===== config.mk =====
export PLATFORM = ihp-sg13g2
export DESIGN_NAME = risc8_dma_flat
export DESIGN_NICKNAME = d
export VERILOG_FILES = /design/src/rtl/risc8_dma_if.sv /design/src/rtl/risc8_dma.sv /design/src/flat_wrapper.sv
export SDC_FILE = /design/constraint.sdc
export NUM_CORES = 1
export LEC_CHECK = 0
export BUFFER_PORTS_ARGS = -buffer_cell sg13g2_buf_2
export CORE_AREA = 25 25 169 172
export DETAILED_ROUTE_END_ITERATION = 7
export DIE_AREA = 0 0 194 197
export GPL_ROUTABILITY_DRIVEN = 0
export HOLD_SLACK_MARGIN = 0.15
export PLACE_DENSITY = 0.71
export SLEW_MARGIN = 0
export SYNTH_ARGS = -nofsm -noshare
export SYNTH_HDL_FRONTEND = slang
export SYNTH_SLANG_ARGS = --single-unit

===== constraint.sdc =====
create_clock -name clk -period 1.9 [get_ports clk]
set_input_delay 0.095 -clock clk [delete_from_list [all_inputs] [get_ports clk]]
set_output_delay 0.095 -clock clk [all_outputs]
set_load 0.1 [all_outputs]

===== src/rtl/risc8_dma_if.sv =====
// risc8_dma_if
//   Bundles the three buses that meet at the DMA engine.
//   - IO register bus: addr, ren, wen, wdata in; rdata, valid out.
//   - Core data bus: cpu_addr, cpu_ren, cpu_wen, cpu_wdata.
//   - Data RAM port: mem_addr, mem_wen, mem_wdata out; mem_rdata back.
//   Modports:
//   - slave: the DMA engine's view.
//   - master: the surrounding system's view (core, IO decode, RAM).
interface risc8_dma_if;
  logic [6:0]  addr;
  logic        ren;
  logic        wen;
  logic [7:0]  wdata;
  logic [7:0]  rdata;
  logic        valid;
  logic [15:0] cpu_addr;
  logic        cpu_ren;
  logic        cpu_wen;
  logic [7:0]  cpu_wdata;
  logic [15:0] mem_addr;
  logic        mem_wen;
  logic [7:0]  mem_wdata;
  logic [7:0]  mem_rdata;

  modport slave (
    input  addr, ren, wen, wdata, cpu_addr, cpu_ren, cpu_wen, cpu_wdata, mem_rdata,
    output rdata, valid, mem_addr, mem_wen, mem_wdata
  );

  modport master (
    output addr, ren, wen, wdata, cpu_addr, cpu_ren, cpu_wen, cpu_wdata, mem_rdata,
    input  rdata, valid, mem_addr, mem_wen, mem_wdata
  );
endinterface


===== src/rtl/risc8_dma.sv =====
// risc8_dma
//   Memory-to-memory byte copy engine for the risc8.
//   It shares the single-port data RAM with the core by cycle stealing.
//   The core always owns the RAM in any cycle where it asserts cpu_ren or cpu_wen.
//   The engine only uses cycles the core leaves idle.
//   Programmed through six IO registers starting at BASE:
//     +0 SRC_L  +1 SRC_H  +2 DST_L  +3 DST_H  +4 LEN (0 = 256)
//     +5 CTRL   write: b0 START, b1 CLRDONE, b2 ABORT, b3 IE
//               read : {4'b0, IE, 1'b0, DONE, BUSY}
// Ports:
//   clk    system clock
//   reset  synchronous, active-high reset
//   bus    risc8_dma_if.slave: IO register bus, core data bus and RAM port
//   irq    high while DONE and IE are both set
module risc8_dma #(
  parameter logic [6:0] BASE = 7'h30
) (
  input  logic       clk,
  input  logic       reset,
  risc8_dma_if.slave bus,
  output logic       irq
);

  // One byte moves as three steps:
  //   RD  presents SRC to the RAM.
  //   CAP catches the registered read data.
  //   WR  writes the byte to DST.
  typedef enum logic [1:0] {
    IDLE = 2'd0,
    RD   = 2'd1,
    CAP  = 2'd2,
    WR   = 2'd3
  } state_e;

  state_e      state_q, state_d;
  logic [15:0] srcAddr_q;
  logic [15:0] dstAddr_q;
  logic [7:0]  len_q;
  logic [7:0]  data_q;
  logic        ie_q;
  logic        done_q;
  logic [7:0]  rdata_q;
  logic        valid_q;

  logic [6:0]  offset;
  logic        ioHit;
  logic        cpuBusy;
  logic        busy;
  logic        regWrite;
  logic        ctrlWrite;
  logic        abortReq;
  logic        startReq;
  logic        clrDoneReq;
  logic        dmaDrive;
  logic        dmaWen;
  logic [15:0] dmaAddr;
  logic        wrFire;
  logic        lastByte;
  logic [7:0]  readMux;

  // Register decode.
  // Subtracting BASE makes any address below the window wrap to a large offset.
  // A single "< 6" compare therefore covers both ends of the window.
  assign offset     = bus.addr - BASE;
  assign ioHit      = (offset < 7'd6);
  assign cpuBusy    = bus.cpu_ren | bus.cpu_wen;
  assign busy       = (state_q != IDLE);
  assign ctrlWrite  = bus.wen & ioHit & (offset == 7'd5);
  assign regWrite   = bus.wen & ioHit & (offset != 7'd5) & ~busy;
  assign abortReq   = ctrlWrite & bus.wdata[2];
  assign clrDoneReq = ctrlWrite & bus.wdata[1];
  assign startReq   = ctrlWrite & bus.wdata[0] & ~busy & ~abortReq;

  // LEN itself serves as the remaining-byte counter.
  // A programmed 0 decrements through 255 down to 1.
  // That gives 256 bytes with no separate 9-bit counter.
  assign lastByte = wrFire & (len_q == 8'd1);

  // Next-state and DMA bus request.
  // ABORT, and reset in the same cycle, cancel any access the engine would make.
  // So an abort landing on WR never reaches the RAM.
  always_comb begin
    state_d  = state_q;
    dmaDrive = 1'b0;
    dmaWen   = 1'b0;
    dmaAddr  = 16'h0000;
    wrFire   = 1'b0;

    case (state_q)
      IDLE: begin
        if (startReq) begin
          state_d = RD;
        end
      end
      RD: begin
        if (!cpuBusy) begin
          dmaDrive = 1'b1;
          dmaAddr  = srcAddr_q;
          state_d  = CAP;
        end
      end
      CAP: begin
        state_d = WR;
      end
      WR: begin
        if (!cpuBusy) begin
          dmaDrive = 1'b1;
          dmaWen   = 1'b1;
          dmaAddr  = dstAddr_q;
          wrFire   = 1'b1;
          state_d  = (len_q == 8'd1) ? IDLE : RD;
        end
      end
      default: begin
        state_d = IDLE;
      end
    endcase

    if (abortReq || reset) begin
      state_d  = IDLE;
      dmaDrive = 1'b0;
      dmaWen   = 1'b0;
      wrFire   = 1'b0;
    end
  end

  // RAM port mux.
  // The core wins whenever it requests the RAM.
  // With nobody using the RAM, the core address is passed through and the write enable stays low.
  always_comb begin
    bus.mem_addr  = bus.cpu_addr;
    bus.mem_wen   = bus.cpu_wen;
    bus.mem_wdata = bus.cpu_wdata;
    if (!cpuBusy && dmaDrive) begin
      bus.mem_addr  = dmaAddr;
      bus.mem_wen   = dmaWen;
      bus.mem_wdata = data_q;
    end
  end

  // IO read data source.
  // Live values are returned.
  // Software can watch SRC, DST and LEN move during a transfer.
  always_comb begin
    readMux = 8'h00;
    case (offset)
      7'd0:    readMux = srcAddr_q[7:0];
      7'd1:    readMux = srcAddr_q[15:8];
      7'd2:    readMux = dstAddr_q[7:0];
      7'd3:    readMux = dstAddr_q[15:8];
      7'd4:    readMux = len_q;
      7'd5:    readMux = {4'b0000, ie_q, 1'b0, done_q, busy};
      default: readMux = 8'h00;
    endcase
  end

  // State and register updates.
  // Register writes only happen while idle.
  // Address/count advances only happen while busy.
  // So the two branches never compete for the same flops.
  always_ff @(posedge clk) begin
    if (reset) begin
      state_q   <= IDLE;
      srcAddr_q <= 16'h0000;
      dstAddr_q <= 16'h0000;
      len_q     <= 8'h00;
      data_q    <= 8'h00;
      ie_q      <= 1'b0;
      done_q    <= 1'b0;
      rdata_q   <= 8'h00;
      valid_q   <= 1'b0;
    end else begin
      state_q <= state_d;

      if (regWrite) begin
        case (offset)
          7'd0:    srcAddr_q[7:0]  <= bus.wdata;
          7'd1:    srcAddr_q[15:8] <= bus.wdata;
          7'd2:    dstAddr_q[7:0]  <= bus.wdata;
          7'd3:    dstAddr_q[15:8] <= bus.wdata;
          7'd4:    len_q           <= bus.wdata;
          default: ;
        endcase
      end else if (wrFire) begin
        srcAddr_q <= srcAddr_q + 16'd1;
        dstAddr_q <= dstAddr_q + 16'd1;
        len_q     <= len_q - 8'd1;
      end

      if (ctrlWrite) begin
        ie_q <= bus.wdata[3];
      end

      if (lastByte) begin
        done_q <= 1'b1;
      end else if (clrDoneReq) begin
        done_q <= 1'b0;
      end

      // RAM read data is registered.
      // In CAP it reflects the SRC address presented during RD.
      // This holds even if the core grabs the RAM in CAP.
      if (state_q == CAP) begin
        data_q <= bus.mem_rdata;
      end

      valid_q <= bus.ren & ioHit;
      rdata_q <= (bus.ren & ioHit) ? readMux : 8'h00;
    end
  end

  assign bus.rdata = rdata_q;
  assign bus.valid = valid_q;
  assign irq       = done_q & ie_q;

endmodule

===== src/flat_wrapper.sv =====
// flat-port wrapper written by rule: the top's interface ports become plain ports
module risc8_dma_flat 
#(
  parameter logic [6:0] BASE = 7'h30
)
  (clk, reset, irq, bus_addr, bus_ren, bus_wen, bus_wdata, bus_cpu_addr, bus_cpu_ren, bus_cpu_wen, bus_cpu_wdata, bus_mem_rdata, bus_rdata, bus_valid, bus_mem_addr, bus_mem_wen, bus_mem_wdata);
  risc8_dma_if bus_i ();
  input  logic clk;
  input  logic reset;
  output logic irq;
  input wire logic [$bits(bus_i.addr)-1:0] bus_addr;
  input wire logic [$bits(bus_i.ren)-1:0] bus_ren;
  input wire logic [$bits(bus_i.wen)-1:0] bus_wen;
  input wire logic [$bits(bus_i.wdata)-1:0] bus_wdata;
  input wire logic [$bits(bus_i.cpu_addr)-1:0] bus_cpu_addr;
  input wire logic [$bits(bus_i.cpu_ren)-1:0] bus_cpu_ren;
  input wire logic [$bits(bus_i.cpu_wen)-1:0] bus_cpu_wen;
  input wire logic [$bits(bus_i.cpu_wdata)-1:0] bus_cpu_wdata;
  input wire logic [$bits(bus_i.mem_rdata)-1:0] bus_mem_rdata;
  output wire logic [$bits(bus_i.rdata)-1:0] bus_rdata;
  output wire logic [$bits(bus_i.valid)-1:0] bus_valid;
  output wire logic [$bits(bus_i.mem_addr)-1:0] bus_mem_addr;
  output wire logic [$bits(bus_i.mem_wen)-1:0] bus_mem_wen;
  output wire logic [$bits(bus_i.mem_wdata)-1:0] bus_mem_wdata;
  assign bus_i.addr = bus_addr;
  assign bus_i.ren = bus_ren;
  assign bus_i.wen = bus_wen;
  assign bus_i.wdata = bus_wdata;
  assign bus_i.cpu_addr = bus_cpu_addr;
  assign bus_i.cpu_ren = bus_cpu_ren;
  assign bus_i.cpu_wen = bus_cpu_wen;
  assign bus_i.cpu_wdata = bus_cpu_wdata;
  assign bus_i.mem_rdata = bus_mem_rdata;
  assign bus_rdata = bus_i.rdata;
  assign bus_valid = bus_i.valid;
  assign bus_mem_addr = bus_i.mem_addr;
  assign bus_mem_wen = bus_i.mem_wen;
  assign bus_mem_wdata = bus_i.mem_wdata;
  risc8_dma #(.BASE(BASE)) u_core (.clk(clk), .reset(reset), .bus(bus_i), .irq(irq));
endmodule

# After elaboration in Yosys (flattened, before gate mapping)
# Cells that the tools add are included.
# Widths: inputs -> output; s select.
dict set report word_totals {
  reg_bits 61
  input_bits 53
}
dict set report classes {
  addsub 4
  n_lt_le_gt_ge 1
  eq_ne 18
  muxes 30
  bitwise 16
  n_reduce_logical 17
}
# operator count
set ops {}
lappend ops {{$mux 16} 7}
lappend ops {{$mux 8} 8}
lappend ops {{$pmux 8 s6} 1}
lappend ops {{$add 16x1->16 const B} 2}
lappend ops {{$pmux 16 s2} 1}
lappend ops {{$eq 7x2->1 const B} 2}
lappend ops {{$eq 7x3->1 const B} 2}
lappend ops {{$ne 2x2->1 const B} 7}
lappend ops {{$and 1x1->1} 12}
lappend ops {{$reduce_and 2->1} 5}
lappend ops {{$mux 1} 9}
lappend ops {{$eq 8x1->1 const B} 1}
lappend ops {{$pmux 2 s4} 1}
lappend ops {{$sub 8x1->8 const B} 1}
lappend ops {{$eq 7x1->1 const B} 1}
lappend ops {{$logic_not 7->1} 1}
lappend ops {{$lt 7x3->1 const B} 1}
lappend ops {{$ne 7x3->1 const B} 1}
lappend ops {{$sub 7x6->7 const B} 1}
lappend ops {{$mux 2} 3}
lappend ops {{$reduce_bool 2->1} 3}
lappend ops {{$reduce_or 2->1} 3}
lappend ops {{$eq 2x2->1 const B} 2}
lappend ops {{$not 1->1} 3}
lappend ops {{8 further kinds} 8}

# Depth between registers and ports, before layout
dict set report depth {
  ltp_word 9
  depth_mapped 10
  mapped_depth_nobuf 6
}

# Worst setup path after synthesis
# OpenSTA, ideal clock, no wires.
dict set report synth_timing {
  path_kind {reg-to-output}
  startpoint {register u_core.state_q[0]}
  endpoint {output bus_mem_addr[11]}
  arrival_ns 1.544
  t_required_ns 1.805
  setup_slack_ns 0.261
  stages_incl_launch_ff 7
  path_buffers 2
  cell_sequence {dfrbpq_1 -> inv_1 -> nor3_1 -> nand2_1 -> buf_8 -> buf_2 -> o21ai_1}
}
dict set report synth_between {
  elab_chain_len 6
  word_cells_on_any_way 8
  classes_between {eq/ne (2); mux (4); reduce/logical (2)}
}
# element line
set synth_lines {}
lappend synth_lines {{start: declaration} risc8_dma.sv:35} ;# state_e state_q, state_d;
lappend synth_lines {{start signal: assignment} risc8_dma.sv:173} ;# state_q <= state_d;
lappend synth_lines {{$eq 2x1->1 / $eq 2x2->1 (equally long branches)} risc8_dma.sv:89} ;# case (state_q)
lappend synth_lines {{$reduce_or 2->1 (no source line)} -}
lappend synth_lines {{$mux 1} -}
lappend synth_lines {{$mux 1} risc8_dma.sv:119} ;# if (abortReq || reset) begin
lappend synth_lines {{$logic_and 1x1->1} risc8_dma.sv:134} ;# if (!cpuBusy && dmaDrive) begin
lappend synth_lines {{$mux 16 *} risc8_dma.sv:134}
lappend synth_lines {{end: declaration} flat_wrapper.sv:22} ;# output wire logic [$bits(bus_i.mem_addr)-1:0] bus_mem_addr;
# Mark *: on every way between the ends. The rest lies on a longest branch, timed or not.

# Final worst setup path
dict set report layout_timing {
  startpoint {input bus_addr[0]}
  endpoint {output bus_mem_addr[14]}
}
dict set report layout_between {
  elab_chain_len 9
  word_cells_on_any_way 10
  classes_between {add/sub (1); order compare (1); eq/ne (1); mux (2); bitwise (3); reduce/logical (2)}
}
# element line
set layout_lines {}
lappend layout_lines {{start: declaration} flat_wrapper.sv:11} ;# input wire logic [$bits(bus_i.addr)-1:0] bus_addr;
lappend layout_lines {{$sub 7x6->7 *} risc8_dma.sv:64} ;# assign offset = bus.addr - BASE;
lappend layout_lines {{$lt 7x3->1} risc8_dma.sv:65} ;# assign ioHit = (offset < 7'd6);
lappend layout_lines {{$and 1x1->1} risc8_dma.sv:68} ;# assign ctrlWrite = bus.wen & ioHit & (offset == 7'd5);
lappend layout_lines {{$and 1x1->1 *} risc8_dma.sv:68}
lappend layout_lines {{$and 1x1->1 *} risc8_dma.sv:70} ;# assign abortReq = ctrlWrite & bus.wdata[2];
lappend layout_lines {{$logic_or 1x1->1 *} risc8_dma.sv:119}
lappend layout_lines {{$mux 1 *} risc8_dma.sv:119}
lappend layout_lines {{$logic_and 1x1->1 *} risc8_dma.sv:134}
lappend layout_lines {{$mux 16 *} risc8_dma.sv:134}
# Marked as above.

==> results list <==
* Result of the run: complete, but fails checks
* Failing checks: fanout limit
* Antenna cell count: 0
- Routed wire per std cell: between 20 and 30 µm
- For this run, the number of Yosys warnings is 1.
- Layout area overhead: 32.29%
- Of all nets on the critical path, the largest fanout is 8.
- At the pin with the least slew margin, the transition time is approximately 390 ps.
- Worst hold path class: in -> reg
- The first detailed-routing pass ran for 5 iterations.
- Detailed placement ended at an HPWL of 17300 µm.
- Max-fanout violation count: 1
* Max cap viols: 0
- The clock period could shrink to around 1800 ps.
- The synthesized design contains approximately 60 register bits.
- Area contributors post-synth: dfrbpq_1 37%, o21ai_1 11%, a21oi_1 6.9%
- At the worst endpoint, the arrival time is 1660 ps.
* Pwr Density: 356.1 nW/µm²
* Total track usage: 0.07705
- The floorplan step defined a core boundary enclosing between 20000 and 25000 µm².
* Overall die area: ~38000 µm²
- VDD IR max: between 6 and 7 mV
- Setup TNS Final: 0 ps
- Together, buffers and inverters on the worst path number 5.
- H-Tree Level Count: 4
* Count of final max-slew check failures: 0
* Post-route ant nets: 0
- Across the whole layout, storage elements account for about 3000 µm².
- The via count of the first global-routing pass is roughly 4.7k.
- Synthesis instantiated 35 different standard cells from the library.
- Area taken by multi-input logic gates: about 4400 µm²
- In the detailed route, the total length drawn on Metal3 is ~9500 µm.
* Ports placed on the boundary: slightly below 90
- At the later pin of the worst-skew pair, clock insertion delay measures around 300 ps.
* Total clock buffers created by CTS: 17
- Vias/cell: ~6.5
* Achievable clock frequency: between 500 and 600 MHz
- Final Skew: between 9 and 10 ps
- Headroom to the max-slew limit came out at 0.8459.
* Synthesized area per cell: 14.22 µm²
- In this run the clock root is driven by a buf_8.
* Chip width: roughly 190 µm
* WP data required: 1800 ps
- Critical path endpoint category: output port
- The first global-routing pass estimated 33290 µm of wire.
- Largest net degree at the start of global routing: 17
* Fraction of the yosys area taken by sequential cells: 0.3655
- Cell accounting for the most synthesized area: dfrbpq_1
- Post-detailed-route DRC marker count: 0
- After routing the design area is ~11000 µm².
- Class of the most critical setup path: in -> out
- Via count: 4906
- DR iter-0 viols: roughly 270
- The detailed router put a total of between 10000 and 15000 µm of wire on Metal2.
- Highest cell delay on the worst timing path: 340 ps
* Delay-heaviest family, CP: buffers and inverters
- The number of placed instances, taps included, is about 700.
- RSZ-0062 raised after global routing: false
- From bottom edge to top edge, the die measures between 150 and 200 µm.
- The clock drives a little over 60 sinks.
- Longest Clk Path Bufs: 2
- # setup viols final: 0
* Total grt overflow: 0
- Syn Inst Count: between 500 and 600
- Post-Synthesis Cell Area: ~8200 µm²
- The flow inserted 0 tap cells.
- TritonCTS built the clock tree.
- Total number of nets in the final design: approximately 800
- Placed instance area: 9654 µm²
- Wire segments on Metal4 add up to roughly 1500 µm in the final route.
* Antenna violations before repair: 0
- Share of post-route cells with drive strength above 1: 0.1755
- For this design, the slowest cell found on the critical path is dlygate4sd3_1.
- Across all register-to-register paths, the minimum setup slack is 150 ps.
- Cell chain of the critical path: dlygate4sd3_1 > buf_2 > nand2_1 > nor4_2 > a21oi_1 > nand2_1 > buf_2 > buf_2 > nand2_1 > o21ai_1 > buf_4
- In the finished design, the share of the clock period the worst path needs comes to 0.9225.
* Filler cell count: between 1k and 1.5k
* Final Non-Filler Cells: 752
- The worst setup path is launched from a primary input.
- Clock-pin transition on the worst setup and hold timing paths: 30 ps
- Starting utilization of the core area: 0.3966
- The analysis attributes to cell leakage a power of ~690 nW.
* Max Used Layer: Metal5
- Wires add up to around 22000 µm.
* Buffers added on ports: between 80 and 90
- Number of standard-cell rows in the floorplan: 38
* Fraction of synthesized cell area taken by the top area cell type: 0.3655
- Final number of hold-violating endpoints: 0
[area by class of cell]
cell class,count,area share
repair buffers,155,0.1936
inverters,19,0.009562
tie cells,61,0.04093
multi-input cells,436,0.4088
clock inverters,3,0.001510
clock buffers,17,0.06928
flip-flops and latches,61,0.2763
[flip-flops by register name, indices dropped and copies added, names as in the netlist]
signal            flops
u_core.bus.valid      1
u_core.done_q         1
u_core.srcAddr_q     16
u_core.state_q        2
u_core.dstAddr_q     16
u_core.ie_q           1
u_core.bus.rdata      8
u_core.data_q         8
u_core.len_q          8
[synth_stat cells]
master,instances
and2_1,30
nand4_1,7
nor2b_2,2
a22oi_1,7
a21oi_1,62
and3_1,6
a21oi_2,10
nand3_1,13
mux4_1,7
buf_1,27
nand2_2,1
buf_2,10
nor2b_1,12
nor2_1,39
buf_8,7
a221oi_1,6
nor3_2,3
and4_1,5
nor4_1,7
nor4_2,3
nand3b_1,1
nand2b_1,8
or4_1,2
dfrbpq_1,61
mux2_1,16
nor2_2,3
o21ai_1,96
a21o_1,6
xor2_1,1
inv_1,19
nor3_1,23
or2_1,4
nand2_1,56
buf_4,14
tiehi,1
[metrics by stage]
step	hold WS (ps)	setup slack, ps	power [mW]	utilization
after floorplan	200.8	260.6	1.940	-
after global placement	269.3	328.7	2.084	0.4683
after detailed placement	268.3	249.8	2.087	0.4683
after CTS	154.7	33.33	3.865	0.5237
after global routing	160.4	6.275	3.941	0.5246
final	160.3	147.2	3.851	0.5246
[layer usage]
layer,GRT usage,vias up
Metal1,-,2363
Metal2,0.1952,2267
Metal3,0.1166,269
Metal4,0.004607,7
Metal5,0,-
[tightest hold or removal path: stages]
cell and delay (ps):
buf_2 60, o21ai_1 60, nand3_1 50, and3_1 120
[path summary, 6_finish.rpt]
kind                                                           to                              from  depth (start not counted)
worst max-delay path                             bus_mem_addr[14]                       bus_addr[0]                         11
worst min-delay path            u_core.srcAddr_q[14]$_SDFFE_PP0P_                      bus_wdata[6]                          4
worst max register to register  u_core.dstAddr_q[14]$_SDFFE_PP0P_  u_core.dstAddr_q[0]$_SDFFE_PP0P_                          5
worst min register to register      u_core.data_q[5]$_SDFFE_PP0P_     u_core.data_q[5]$_SDFFE_PP0P_                          2
[repair_timing]
action	4_1_cts	5_1_grt
gates resized for setup	0	7
endpoints found under the setup margin	0	10
setup buffers	0	0
hold buffers	23	0
hold endpoints to repair	23	0
[placed cells by master (no fill, tap or decap), drive strengths merged, types with 7 or more instances in the layout]
cell type,count
inv,22
o21ai,96
dfrbpq,61
nand2,57
mux4,7
nor2,42
and2,30
nor4,10
nor3,26
nand2b,8
mux2,16
tiehi,61
a21oi,72
buf,149
a22oi,7
dlygate4sd3,23
nand3,13
nor2b,14
nand4,7
[where the power goes]
| part | internal [mW] | switching (mW) |
|---|---|---|
| logic | 0.157 | 0.200 |
| registers | 1.74 | 0.000867 |
| clock network | 1.26 | 0.491 |
[logic make-up (layout without fill, tap and decap cells)]
group | count (synthesis) | in the layout | share of synthesized area
simple gates | 225 | 225 | 0.2486
other cells | 1 | 61 | 0.0008877
buf+inv | 77 | 194 | 0.09277
xor+xnor | 1 | 1 | 0.001775
compound gates | 187 | 187 | 0.2223
mux | 23 | 23 | 0.06813
flops | 61 | 61 | 0.3655
(Power assumes the default switching activity.)
